**src/rtl/dmem_pkg.sv**
```systemverilog
// Shared types and constants for the data-memory arbiter and its helpers.
package dmem_pkg;

  localparam int unsigned DMEM_ADDR_W = 8;
  localparam int unsigned DMEM_DATA_W = 32;
  localparam int unsigned DMEM_WAIT_W = 4;

  typedef enum logic [1:0] {
    NONE   = 2'd0,
    RESP_A = 2'd1,
    RESP_B = 2'd2
  } resp_owner_t;

  localparam logic [1:0] PORT_SEL_NONE = 2'd0;
  localparam logic [1:0] PORT_SEL_A    = 2'd1;
  localparam logic [1:0] PORT_SEL_B    = 2'd2;

endpackage

```
**src/rtl/dmem_port_arbiter_if.sv**
```systemverilog
// Bus bundle between the two requesters, the arbiter and the single-port data memory.
interface dmem_port_arbiter_if
  import dmem_pkg::*;
#(
  parameter int unsigned ADDR_W = DMEM_ADDR_W,
  parameter int unsigned DATA_W = DMEM_DATA_W
);

  logic              a_req;
  logic              a_we;
  logic [ADDR_W-1:0] a_addr;
  logic [DATA_W-1:0] a_wdata;
  logic              a_gnt;
  logic              a_stall;
  logic              a_rvalid;
  logic [DATA_W-1:0] a_rdata;

  logic              b_req;
  logic              b_we;
  logic [ADDR_W-1:0] b_addr;
  logic [DATA_W-1:0] b_wdata;
  logic              b_gnt;
  logic              b_rvalid;
  logic [DATA_W-1:0] b_rdata;

  logic [ADDR_W-1:0] mem_addr;
  logic [DATA_W-1:0] mem_wdata;
  logic              mem_we;
  logic [DATA_W-1:0] mem_rdata;

  modport slave (
    input  a_req, a_we, a_addr, a_wdata,
    output a_gnt, a_stall, a_rvalid, a_rdata,
    input  b_req, b_we, b_addr, b_wdata,
    output b_gnt, b_rvalid, b_rdata,
    output mem_addr, mem_wdata, mem_we,
    input  mem_rdata
  );

  modport master (
    output a_req, a_we, a_addr, a_wdata,
    input  a_gnt, a_stall, a_rvalid, a_rdata,
    output b_req, b_we, b_addr, b_wdata,
    input  b_gnt, b_rvalid, b_rdata,
    input  mem_addr, mem_wdata, mem_we,
    output mem_rdata
  );

endinterface

```
**src/rtl/dmem_starve_counter.sv**
```systemverilog
// Saturating wait counter: counts refused cycles, flags when the limit is reached.
module dmem_starve_counter
  import dmem_pkg::*;
#(
  parameter int unsigned MAX_WAIT = 4
) (
  input  logic clk,
  input  logic rst,
  input  logic i_inc,
  input  logic i_clear,
  output logic o_at_max_c
);

  localparam logic [DMEM_WAIT_W-1:0] MAX_CNT = DMEM_WAIT_W'(MAX_WAIT);

  logic [DMEM_WAIT_W-1:0] r_cnt;

  // Clear has priority over increment; holds at the limit until cleared.
  always_ff @(posedge clk) begin
    if (rst) begin
      r_cnt <= '0;
    end else if (i_clear) begin
      r_cnt <= '0;
    end else if (i_inc && (r_cnt != MAX_CNT)) begin
      r_cnt <= r_cnt + DMEM_WAIT_W'(1);
    end
  end

  assign o_at_max_c = (r_cnt == MAX_CNT);

endmodule

```
**src/rtl/dmem_port_arbiter.sv**
```systemverilog
// Two-port arbiter in front of the single-port data memory (A = MEM stage, B = loader/debug).
// Optional performance counters are enabled with `define DMEM_ARB_PERF_EN.
module dmem_port_arbiter
  import dmem_pkg::*;
#(
  parameter int unsigned ADDR_W   = DMEM_ADDR_W,
  parameter int unsigned DATA_W   = DMEM_DATA_W,
  parameter int unsigned MAX_WAIT = 4
) (
  input  logic               clk,
  input  logic               rst,
  dmem_port_arbiter_if.slave bus
`ifdef DMEM_ARB_PERF_EN
  ,
  output logic [31:0]        perf_stall_cnt,
  output logic [31:0]        perf_starve_cnt
`endif
);

  logic              w_at_max;
  logic              w_a_win;
  logic              w_b_win;
  logic [1:0]        w_sel;
  logic              w_win_we;
  logic [ADDR_W-1:0] w_win_addr;
  logic [DATA_W-1:0] w_win_wdata;
  logic              w_a_stall;

  logic [ADDR_W-1:0] r_mem_addr;
  logic [DATA_W-1:0] r_mem_wdata;

  resp_owner_t       r_resp_owner;
  resp_owner_t       w_resp_owner_nxt;

  dmem_starve_counter #(
    .MAX_WAIT (MAX_WAIT)
  ) u_starve (
    .clk        (clk),
    .rst        (rst),
    .i_inc      (bus.b_req & ~w_b_win),
    .i_clear    (~bus.b_req | w_b_win),
    .o_at_max_c (w_at_max)
  );

  // B wins when A is idle or B has waited its limit; nothing is granted in reset.
  always_comb begin
    w_a_win = 1'b0;
    w_b_win = 1'b0;
    w_sel   = PORT_SEL_NONE;
    if (!rst) begin
      if (bus.b_req && (!bus.a_req || w_at_max)) begin
        w_b_win = 1'b1;
        w_sel   = PORT_SEL_B;
      end else if (bus.a_req) begin
        w_a_win = 1'b1;
        w_sel   = PORT_SEL_A;
      end
    end
  end

  // Memory drive follows the winner; address/data hold their last value when idle.
  always_comb begin
    w_win_addr  = r_mem_addr;
    w_win_wdata = r_mem_wdata;
    w_win_we    = 1'b0;
    case (w_sel)
      PORT_SEL_A: begin
        w_win_addr  = bus.a_addr;
        w_win_wdata = bus.a_wdata;
        w_win_we    = bus.a_we;
      end
      PORT_SEL_B: begin
        w_win_addr  = bus.b_addr;
        w_win_wdata = bus.b_wdata;
        w_win_we    = bus.b_we;
      end
      default: ;
    endcase
  end

  always_ff @(posedge clk) begin
    if (rst) begin
      r_mem_addr  <= '0;
      r_mem_wdata <= '0;
    end else if (w_sel != PORT_SEL_NONE) begin
      r_mem_addr  <= w_win_addr;
      r_mem_wdata <= w_win_wdata;
    end
  end

  assign w_a_stall     = bus.a_req & ~w_a_win;
  assign bus.a_gnt     = w_a_win;
  assign bus.b_gnt     = w_b_win;
  assign bus.a_stall   = w_a_stall;
  assign bus.mem_addr  = w_win_addr;
  assign bus.mem_wdata = w_win_wdata;
  assign bus.mem_we    = w_win_we;

  // Read-response owner: one cycle after a granted read.
  always_ff @(posedge clk) begin
    if (rst) begin
      r_resp_owner <= NONE;
    end else begin
      r_resp_owner <= w_resp_owner_nxt;
    end
  end

  always_comb begin
    w_resp_owner_nxt = NONE;
    if (w_a_win && !bus.a_we) begin
      w_resp_owner_nxt = RESP_A;
    end else if (w_b_win && !bus.b_we) begin
      w_resp_owner_nxt = RESP_B;
    end
  end

  // Reset in the response cycle drops the pending response.
  assign bus.a_rvalid = (r_resp_owner == RESP_A) & ~rst;
  assign bus.b_rvalid = (r_resp_owner == RESP_B) & ~rst;
  assign bus.a_rdata  = bus.mem_rdata;
  assign bus.b_rdata  = bus.mem_rdata;

`ifdef DMEM_ARB_PERF_EN
  logic [31:0] r_perf_stall;
  logic [31:0] r_perf_starve;

  // Stall cycles on A and B grants forced by the starvation limit while A was asking.
  always_ff @(posedge clk) begin
    if (rst) begin
      r_perf_stall  <= '0;
      r_perf_starve <= '0;
    end else begin
      if (w_a_stall) begin
        r_perf_stall <= r_perf_stall + 32'(1);
      end
      if (w_b_win && bus.a_req) begin
        r_perf_starve <= r_perf_starve + 32'(1);
      end
    end
  end

  assign perf_stall_cnt  = r_perf_stall;
  assign perf_starve_cnt = r_perf_starve;
`endif

endmodule

```
**src/flat_wrapper.sv**
```systemverilog
// flat-port wrapper written by rule: the top's interface ports become plain ports
module dmem_port_arbiter_flat import dmem_pkg::*;
#(
  parameter int unsigned ADDR_W   = DMEM_ADDR_W,
  parameter int unsigned DATA_W   = DMEM_DATA_W,
  parameter int unsigned MAX_WAIT = 4
)
  (clk, rst, bus_a_req, bus_a_we, bus_a_addr, bus_a_wdata, bus_a_gnt, bus_a_stall, bus_a_rvalid, bus_a_rdata, bus_b_req, bus_b_we, bus_b_addr, bus_b_wdata, bus_b_gnt, bus_b_rvalid, bus_b_rdata, bus_mem_addr, bus_mem_wdata, bus_mem_we, bus_mem_rdata);
  dmem_port_arbiter_if #(.ADDR_W(ADDR_W), .DATA_W(DATA_W)) bus_i ();
  input  logic clk;
  input  logic rst;
  input wire logic [$bits(bus_i.a_req)-1:0] bus_a_req;
  input wire logic [$bits(bus_i.a_we)-1:0] bus_a_we;
  input wire logic [$bits(bus_i.a_addr)-1:0] bus_a_addr;
  input wire logic [$bits(bus_i.a_wdata)-1:0] bus_a_wdata;
  output wire logic [$bits(bus_i.a_gnt)-1:0] bus_a_gnt;
  output wire logic [$bits(bus_i.a_stall)-1:0] bus_a_stall;
  output wire logic [$bits(bus_i.a_rvalid)-1:0] bus_a_rvalid;
  output wire logic [$bits(bus_i.a_rdata)-1:0] bus_a_rdata;
  input wire logic [$bits(bus_i.b_req)-1:0] bus_b_req;
  input wire logic [$bits(bus_i.b_we)-1:0] bus_b_we;
  input wire logic [$bits(bus_i.b_addr)-1:0] bus_b_addr;
  input wire logic [$bits(bus_i.b_wdata)-1:0] bus_b_wdata;
  output wire logic [$bits(bus_i.b_gnt)-1:0] bus_b_gnt;
  output wire logic [$bits(bus_i.b_rvalid)-1:0] bus_b_rvalid;
  output wire logic [$bits(bus_i.b_rdata)-1:0] bus_b_rdata;
  output wire logic [$bits(bus_i.mem_addr)-1:0] bus_mem_addr;
  output wire logic [$bits(bus_i.mem_wdata)-1:0] bus_mem_wdata;
  output wire logic [$bits(bus_i.mem_we)-1:0] bus_mem_we;
  input wire logic [$bits(bus_i.mem_rdata)-1:0] bus_mem_rdata;
  assign bus_i.a_req = bus_a_req;
  assign bus_i.a_we = bus_a_we;
  assign bus_i.a_addr = bus_a_addr;
  assign bus_i.a_wdata = bus_a_wdata;
  assign bus_a_gnt = bus_i.a_gnt;
  assign bus_a_stall = bus_i.a_stall;
  assign bus_a_rvalid = bus_i.a_rvalid;
  assign bus_a_rdata = bus_i.a_rdata;
  assign bus_i.b_req = bus_b_req;
  assign bus_i.b_we = bus_b_we;
  assign bus_i.b_addr = bus_b_addr;
  assign bus_i.b_wdata = bus_b_wdata;
  assign bus_b_gnt = bus_i.b_gnt;
  assign bus_b_rvalid = bus_i.b_rvalid;
  assign bus_b_rdata = bus_i.b_rdata;
  assign bus_mem_addr = bus_i.mem_addr;
  assign bus_mem_wdata = bus_i.mem_wdata;
  assign bus_mem_we = bus_i.mem_we;
  assign bus_i.mem_rdata = bus_mem_rdata;
  dmem_port_arbiter #(.ADDR_W(ADDR_W), .DATA_W(DATA_W), .MAX_WAIT(MAX_WAIT)) u_core (.clk(clk), .rst(rst), .bus(bus_i));
endmodule
```
**config.mk**
```make
export PLATFORM = ihp-sg13g2
export DESIGN_NAME = dmem_port_arbiter_flat
export DESIGN_NICKNAME = d
export VERILOG_FILES = /design/src/rtl/dmem_pkg.sv /design/src/rtl/dmem_port_arbiter_if.sv /design/src/rtl/dmem_starve_counter.sv /design/src/rtl/dmem_port_arbiter.sv /design/src/flat_wrapper.sv
export SDC_FILE = /design/constraint.sdc
export NUM_CORES = 1
export LEC_CHECK = 0
export ABC_AREA = 1
export BUFFER_PORTS_ARGS = -buffer_cell sg13g2_buf_2
export CAP_MARGIN = 20
export CORE_MARGIN = 20
export CORE_UTILIZATION = 45
export DETAILED_ROUTE_END_ITERATION = 8
export PLACE_DENSITY = 0.85
export SLEW_MARGIN = 20
export SYNTH_ARGS = -nofsm -noshare
export SYNTH_HDL_FRONTEND = slang
export SYNTH_SLANG_ARGS = --single-unit
```
**constraint.sdc**
```tcl
create_clock -name clk -period 1.2 [get_ports clk]
set_input_delay 0.18 -clock clk [delete_from_list [all_inputs] [get_ports clk]]
set_output_delay 0.18 -clock clk [all_outputs]
set_load 0.01 [all_outputs]
```
==> results.py, run 1 <==
metrics = {
    "status": {
        "outcome": "finished with violations",
        "violations": "setup timing",
    },
    "worst_setup_path": {
        "cpLargestDelayFamily": "simple AND/OR/NAND/NOR gates",
        "arrival_ns": 1.25,
        "r2r_setup_slack_ns": -0.04,
        "path_buf_inv": 5,
        "cp-end-kind": "output port",
        "crit_type": "flop to output port",
        "path_max_fanout": 8,
        "cpMaxStageDelayCell": "dfrbpq_2",
        "path_cells": "inv_4 > nor2_2 > nand2_2 > nand2_2 > nand2_2 > buf_8 > buf_8 > nand3_1 > nand2_1 > nor2b_2 > inv_1 > buf_2",
        "cp.required_ns": 1.02,
        "path_common_cell": "nand2_2",
        "cpPeakStageDelay_ns": 0.20,
        "startpoint_type": "flop",
    },
    "place": {
        "io_buffers": 131,
        "place.gp.congestion": 0.599,
        "placed_area_sq_mm": 0.00690,
        "place_inst": 597,
        "place_hpwl_um": 11800,
    },
    "route": {
        "first_pass_iters": 4,
        "drtIter0Drc": 216,
        "drc": 0,
        "routedWlPerCell_um": 22.5,
        "num_vias": 3359,
        "ant_nets": 0,
        "wirelength_um": 14800,
        "post_drt_via_cell_ratio": 5.13,
    },
    "synth": {
        "ys.flop_type": "dfrbpq_1",
        "synth_common_cells": "nand2_1 (88), buf_1 (86), inv_1 (49)",
        "synth-seq-cells": 46,
        "ys_types": 21,
        "yosysWarnings": 1,
        "ys_top_cells_by_area": "dfrbpq_1 (40%), nand2_1 (11%), buf_1 (11%), nand4_1 (7.8%), nand3_1 (6.5%)",
        "seq_area_frac_synth_pct": 40.5,
        "synth_top_area_share_pct": 40.5,
        "synth_top_area_cell": "dfrbpq_1",
        "syn_inst": 463,
        "synth_area_per_cell_sq_um": 12.0,
        "syn_area_sq_mm": 0.00557,
        "synth.most_common_cell": "nand2_1",
    },
    "clock_network": {
        "cts_buffers": 9,
        "ctsHtreeMaxLevel": 3,
        "cts_root_buffer": "buf_4",
        "clkSinkCount": 46,
        "clk_latency_ns": 0.23,
        "hold_buffers": 0,
        "clock_path_buffers": 2,
        "cts_tree": "done",
        "clk_pin_slew_ns": 0.05,
    },
    "floorplanning": {
        "io_pins": 228,
        "core_region_area_sq_mm": 0.0117,
        "nWellTaps": 0,
        "dieArea_sq_mm": 0.0229,
        "rows": 28,
        "initial_core_util_pct": 47.5,
        "die-height_um": 151,
        "die_w_um": 151,
    },
    "pwr": {
        "leakage_nw": 297,
        "ir_drop_uv": 7640,
        "p_per_area_mw_per_mm2": 450,
    },
    "timing": {
        "setup_ws_ns": -0.228,
        "fin_crit_sh_pct": 119,
        "slew_headroom_pct": 87.9,
        "rsz0062_at_grt": "yes",
        "fin_crit_ns": 1.43,
        "fin_skew_ns": 0.00484,
        "slew_viol_final": 0,
        "worstMarginPinSlew_ns": 0.304,
        "drv_fanout": 0,
        "fmax_mhz": 700,
        "tns_ns": -8.15,
        "hold_viol": 0,
        "setup_violations": 45,
    },
    "run": {
        "max_cap_violations": 0,
    },
    "finish": {
        "final_util_pct": 65.8,
        "fin_nets": 773,
        "layoutNonFillerInstCount": 655,
        "syn2layout_area_growth_pct": 38.7,
        "antennaDiodeCount": 0,
        "final_area_sq_mm": 0.00773,
        "drive_gt1_share_pct": 33.4,
    },
    "grt": {
        "grt-ovfl-total": 0,
        "grt_use_total_pct": 8.51,
        "grt_pass1_vias": 3430,
        "antenna_found_initial": 0,
        "grt_pass1_wl_um": 22300,
        "grt_max_degree": 9,
    },
    "hold_path": {
        "hp-class": "input pin to flop",
    },
}
-- cell type report --
cell class / count / area (sq um)
tie cells: 46 / 334
clock buffers: 9 / 131
fillers: 634 / 4010
repair buffers: 231 / 2300
multi-input cells: 271 / 2410
flip-flops and latches: 46 / 2260
inverters: 50 / 285
clock inverters: 2 / 10.9
-- worst reg2reg max path, stage delays in order, from the launching register on --
cell and delay, ns:
dfrbpq_2 0.20, inv_4 0.03, nor2_2 0.06, nand2_2 0.05, nand2_2 0.05, nand2_2 0.11, buf_8 0.12, buf_8 0.08
nand3_1 0.04, nand2_1 0.07, nor2b_2 0.07, buf_1 0.08, buf_2 0.08, buf_8 0.07, nor2_2 0.02
-- repair_timing --
item                       CTS  global route
setup endpoints to repair   44            64
resized for setup           33            42
pin swaps                    7             8
setup buffers               49            15
-- report_power, final --
part	switching (mW)	total (mW)	internal [mW]
Combinational	0.349	0.697	0.348
Sequential	0.0137	2.18	2.16
Clock	0.323	0.604	0.280
-- stage by stage --
step	power (mW)	worst slack, ns	hold WS (ns)
global placement	2.76	0.0287	0.272
global route	3.62	-0.339	0.0479
floorplan	2.54	0.206	0.236
CTS	3.46	-0.230	0.0587
finish	3.48	-0.228	0.0729
detailed placement	2.77	-0.0749	0.281
-- worst paths after layout --
kind                                                            start                               endpoint  depth (start not counted)
worst max-delay path            u_core.u_starve.r_cnt[2]$_SDFFE_PP0P_                      bus_mem_wdata[28]                         12
worst min-delay path                                         bus_b_we      u_core.r_resp_owner[1]$_SDFF_PP0_                          2
worst max register to register  u_core.u_starve.r_cnt[2]$_SDFFE_PP0P_    u_core.r_mem_wdata[29]$_SDFFE_PP0P_                         14
worst min register to register  u_core.u_starve.r_cnt[0]$_SDFFE_PP0P_  u_core.u_starve.r_cnt[0]$_SDFFE_PP0P_                          1
-- cell families (layout without fill, tap and decap cells) --
logic type,after synthesis,in the layout,share of synthesized area [%]
flip-flops,46,46,40.5
buffers and inverters,145,292,17.9
other,1,46,0.130
XOR/XNOR,1,1,0.261
AO/OA/AOI/OAI,6,6,1.07
AND/OR/NAND/NOR,264,264,40.2
-- sequential cells by signal, summed over array words and instances, names as in the netlist --
register	cells
u_core.r_mem_addr	8
u_core.u_starve.r_cnt	4
u_core.r_mem_wdata	32
u_core.r_resp_owner	2
-- layout by cell type (no fill, tap or decap), types with 18 or more instances in the layout --
| cell type | n |
|---|---|
| buf_2 | 147 |
| nand2_1 | 84 |
| buf_1 | 61 |
| inv_1 | 47 |
| tiehi | 46 |
| dfrbpq_1 | 43 |
| nand3_1 | 40 |
| nand4_1 | 40 |
| nor2_1 | 40 |
| nor2b_1 | 22 |
| nor2b_2 | 18 |
-- metal layers --
metal   part of all wire [%]  vias up  GRT usage, %  wire length [um]
Metal3                    41      162          12.2              6020
Metal5                     0        -             0                 0
Metal1                     -     1771             -                 -
Metal2                    54     1426          22.3              8020
Metal4                   4.9        0         0.892               717
No activity file was read; power rests on OpenSTA's default activity.
==> run 2: changes to the inputs <==
CORE_UTILIZATION = 46   (was 45)
PLACE_DENSITY = 0.92   (was 0.85)
SYNTH_HIERARCHICAL = 1   (was not set)
==> run 2 against run 1 <==
Effect of this change:
- the flow still finishes with violations (setup timing)
- register-to-register slack got worse by 0.51 ns
- total power is 7.1% higher
- worst setup slack worse by 0.33 ns
- hold slack got worse by 0.0022 ns
- via count up 8.0%
- sequential share of layout area is 2.5 points lower
- routed wire length up 9.6%
- combinational power grew 22%
- highest routed layer is now Metal5
==> results.py, run 2 <==
metrics = {
    "route": {
        "drtIter0Drc": 205,
        "ant_nets": 0,
        "routed.top_layer": "Metal5",
        "wirelength_um": 16200,
        "drc": 0,
        "metal3_length_um": 5830,
        "routedWlPerCell_um": 23.5,
        "routed-wl-metal4_um": 1240,
        "post_drt_via_cell_ratio": 5.26,
        "first_pass_iters": 4,
        "drt-metal2-wl_um": 9090,
        "num_vias": 3627,
    },
    "timing": {
        "fin_crit_ns": 1.76,
        "fin_crit_sh_pct": 146,
        "drv_fanout": 0,
        "holdWs_ns": 0.0707,
        "fmax_mhz": 569,
        "setup_violations": 88,
        "worstMarginPinSlew_ns": 0.255,
        "slew_viol_final": 0,
        "hold_viol": 0,
        "rsz0062_at_grt": "yes",
        "setup_ws_ns": -0.557,
        "fin_skew_ns": 0.00916,
        "slew_headroom_pct": 89.8,
    },
    "finish": {
        "drive_gt1_share_pct": 42.2,
        "fin_nets": 802,
        "layout_common_cells": "buf_2 (146), buf_1 (85), nand2_1 (46), tiehi (46)",
        "fillers": 616,
        "layout_commonest_cell": "buf_2",
        "top_regs": "u_core/r_mem_wdata x32, u_core/r_mem_addr x8, u_core/u_starve/r_cnt x4",
        "largest_reg_flops": 32,
        "antennaDiodeCount": 0,
        "syn2layout_area_growth_pct": 41.0,
        "regMostFlops": "u_core/r_mem_wdata",
    },
    "floorplanning": {
        "die-height_um": 154,
        "io_pins": 228,
        "core_region_area_sq_mm": 0.0125,
        "die_w_um": 154,
        "rows": 29,
        "dieArea_sq_mm": 0.0237,
        "nWellTaps": 0,
        "initial_core_util_pct": 48.0,
    },
    "worst_setup_path": {
        "r2r_end": "u_core/u_starve/r_cnt[0]$_SDFFE_PP0P_",
        "rr_worst_depth": 20,
        "r2r_setup_slack_ns": -0.55,
        "cp-end-kind": "output port",
        "arrival_ns": 1.58,
        "crit_type": "flop to output port",
        "r2r_start": "u_core/u_starve/r_cnt[2]$_SDFFE_PP0P_",
        "startpoint_type": "flop",
        "cp.required_ns": 1.02,
        "path_max_fanout": 8,
    },
    "synth": {
        "synth.most_common_cell": "buf_1",
        "ys.flop_type": "dfrbpq_1",
        "ys_top_cells_by_area": "dfrbpq_1 (38%), buf_1 (11%), nor2b_2 (8.7%), nand4_1 (7.3%), nor2_2 (7.3%)",
        "seq_area_frac_synth_pct": 37.6,
        "synth_area_per_cell_sq_um": 12.9,
        "synth-seq-cells": 46,
        "synth_top_area_cell": "dfrbpq_1",
        "ys_types": 20,
        "synth_top_area_share_pct": 37.6,
        "syn_area_sq_mm": 0.00599,
        "syn_inst": 465,
        "yosysWarnings": 5,
        "synth_common_cells": "buf_1 (88), inv_1 (50), nand2_1 (47)",
    },
    "hold_path": {
        "hold_path_end": "u_core/r_resp_owner[0]$_SDFF_PP0_",
        "hp-class": "input pin to flop",
        "holdCritStartpoint": "bus_a_we",
        "hold_depth": 2,
    },
    "grt": {
        "grt_pass1_wl_um": 23600,
        "grt_max_degree": 9,
        "antenna_found_initial": 0,
        "grt_pass1_vias": 3511,
        "grt-ovfl-total": 0,
        "grt_use_total_pct": 8.83,
    },
    "run": {
        "max_cap_violations": 0,
    },
    "place": {
        "io_buffers": 131,
        "place_hpwl_um": 12300,
        "place.gp.congestion": 0.572,
    },
    "clock_network": {
        "ctsHtreeMaxLevel": 3,
        "cts_buffers": 9,
        "cts_root_buffer": "buf_4",
        "clock_path_buffers": 2,
        "clk_latency_ns": 0.24,
        "clkSinkCount": 46,
        "clk_pin_slew_ns": 0.05,
        "cts_tree": "done",
    },
    "pwr": {
        "p_per_area_mw_per_mm2": 441,
        "power_mw": 3.72,
        "ir_drop_uv": 9680,
        "leakage_nw": 317,
    },
    "status": {
        "outcome": "finished with violations",
        "violations": "setup timing",
    },
}
run 2: cell count changes in the layout (fill, tap and decap cells not counted), moves of 4 or more:
| cell | before | now |
|---|---|---|
| nand2_1 | 84 | 46 |
| nor2b_2 | 18 | 42 |
| buf_8 | 17 | 23 |
| nor2_2 | 8 | 40 |
| inv_2 | 4 | 10 |
| inv_1 | 47 | 43 |
| buf_1 | 61 | 85 |
| nor2_1 | 40 | 6 |
| nor2b_1 | 22 | 41 |
run 2: stage by stage:
stage	setup TNS [ns]	utilization, %	cell area, sq um	cells	worst slack (ns)
CTS	-12.87	65.6	8190	684	-0.333
floorplan	0	-	6330	509	0.00283
finish	-31.61	67.7	8450	689	-0.557
detailed placement	-3.75	62.1	7750	645	-0.115
global route	-37.82	67.7	8450	689	-0.638
global placement	-0.380	62.1	7750	645	-0.0212
run 2: kinds of logic (layout without fill, tap and decap cells):
kind of cell | count (synthesis) | count (layout) | share of synthesized area (%)
and+or+nand+nor | 268 | 268 | 44.1
buffers and inverters | 146 | 326 | 17.6
DFF | 46 | 46 | 37.6
AOI/OAI and AO/OA | 3 | 3 | 0.454
other | 2 | 46 | 0.242
run 2: final cells by class:
cell class              count  area [sq um]  share of cell area (%)
clock buffers              14           167                    1.98
inverters                  52           307                    3.63
repair buffers            258          2670                    31.6
clock inverters             2          10.9                   0.129
tie cells                  46           334                    3.95
multi-input cells         271          2700                    32.0
flip-flops and latches     46          2260                    26.7
run 2: how the worst max path moves through the flow:
stage	from	endpoint	slack, ns
final	u_core/u_starve/r_cnt[2]$_SDFFE_PP0P_	bus_mem_wdata[24]	-0.56
after global routing	u_core/u_starve/r_cnt[2]$_SDFFE_PP0P_	bus_mem_wdata[14]	-0.64
after CTS	u_core/u_starve/r_cnt[2]$_SDFFE_PP0P_	bus_mem_wdata[2]	-0.33
after detailed placement	bus_a_req	bus_mem_wdata[30]	-0.11
after global placement	bus_a_req	bus_mem_wdata[4]	-0.02
after floorplan	u_core/u_starve/r_cnt[2]$_SDFFE_PP0P_	bus_mem_addr[0]	0.003
run 2: repair_timing:
action / CTS / global route
setup buffers: 26 / 18
endpoints found under the setup margin: 71 / 87
pin swaps: 2 / 12
gates resized for setup: 12 / 35
hold endpoints to repair: 0 / 0
hold buffers: 0 / 0
gates cloned: 0 / 0
run 2: critical path, stage by stage, from the launching register on:
cell      delay [ns]
dfrbpq_2        0.21
inv_4           0.03
nor4_2          0.17
buf_1           0.12
inv_2           0.04
nand2_2         0.05
nand3_1         0.16
nand2_2         0.11
buf_8           0.13
buf_16          0.09
nor2b_2         0.03
nor2_2          0.08
inv_2           0.04
buf_8           0.07
run 2: power breakdown:
| part | internal, mW | total, mW | switching [mW] |
|---|---|---|---|
| sequential | 2.16 | 2.18 | 0.0136 |
| clock | 0.328 | 0.696 | 0.368 |
| combinational | 0.465 | 0.853 | 0.388 |
run 2: routing by layer:
metal	global-route usage, %	vias up
Metal1	-	1831
Metal2	24.7	1599
Metal3	11.3	195
Metal4	1.14	2
Metal5	0	-
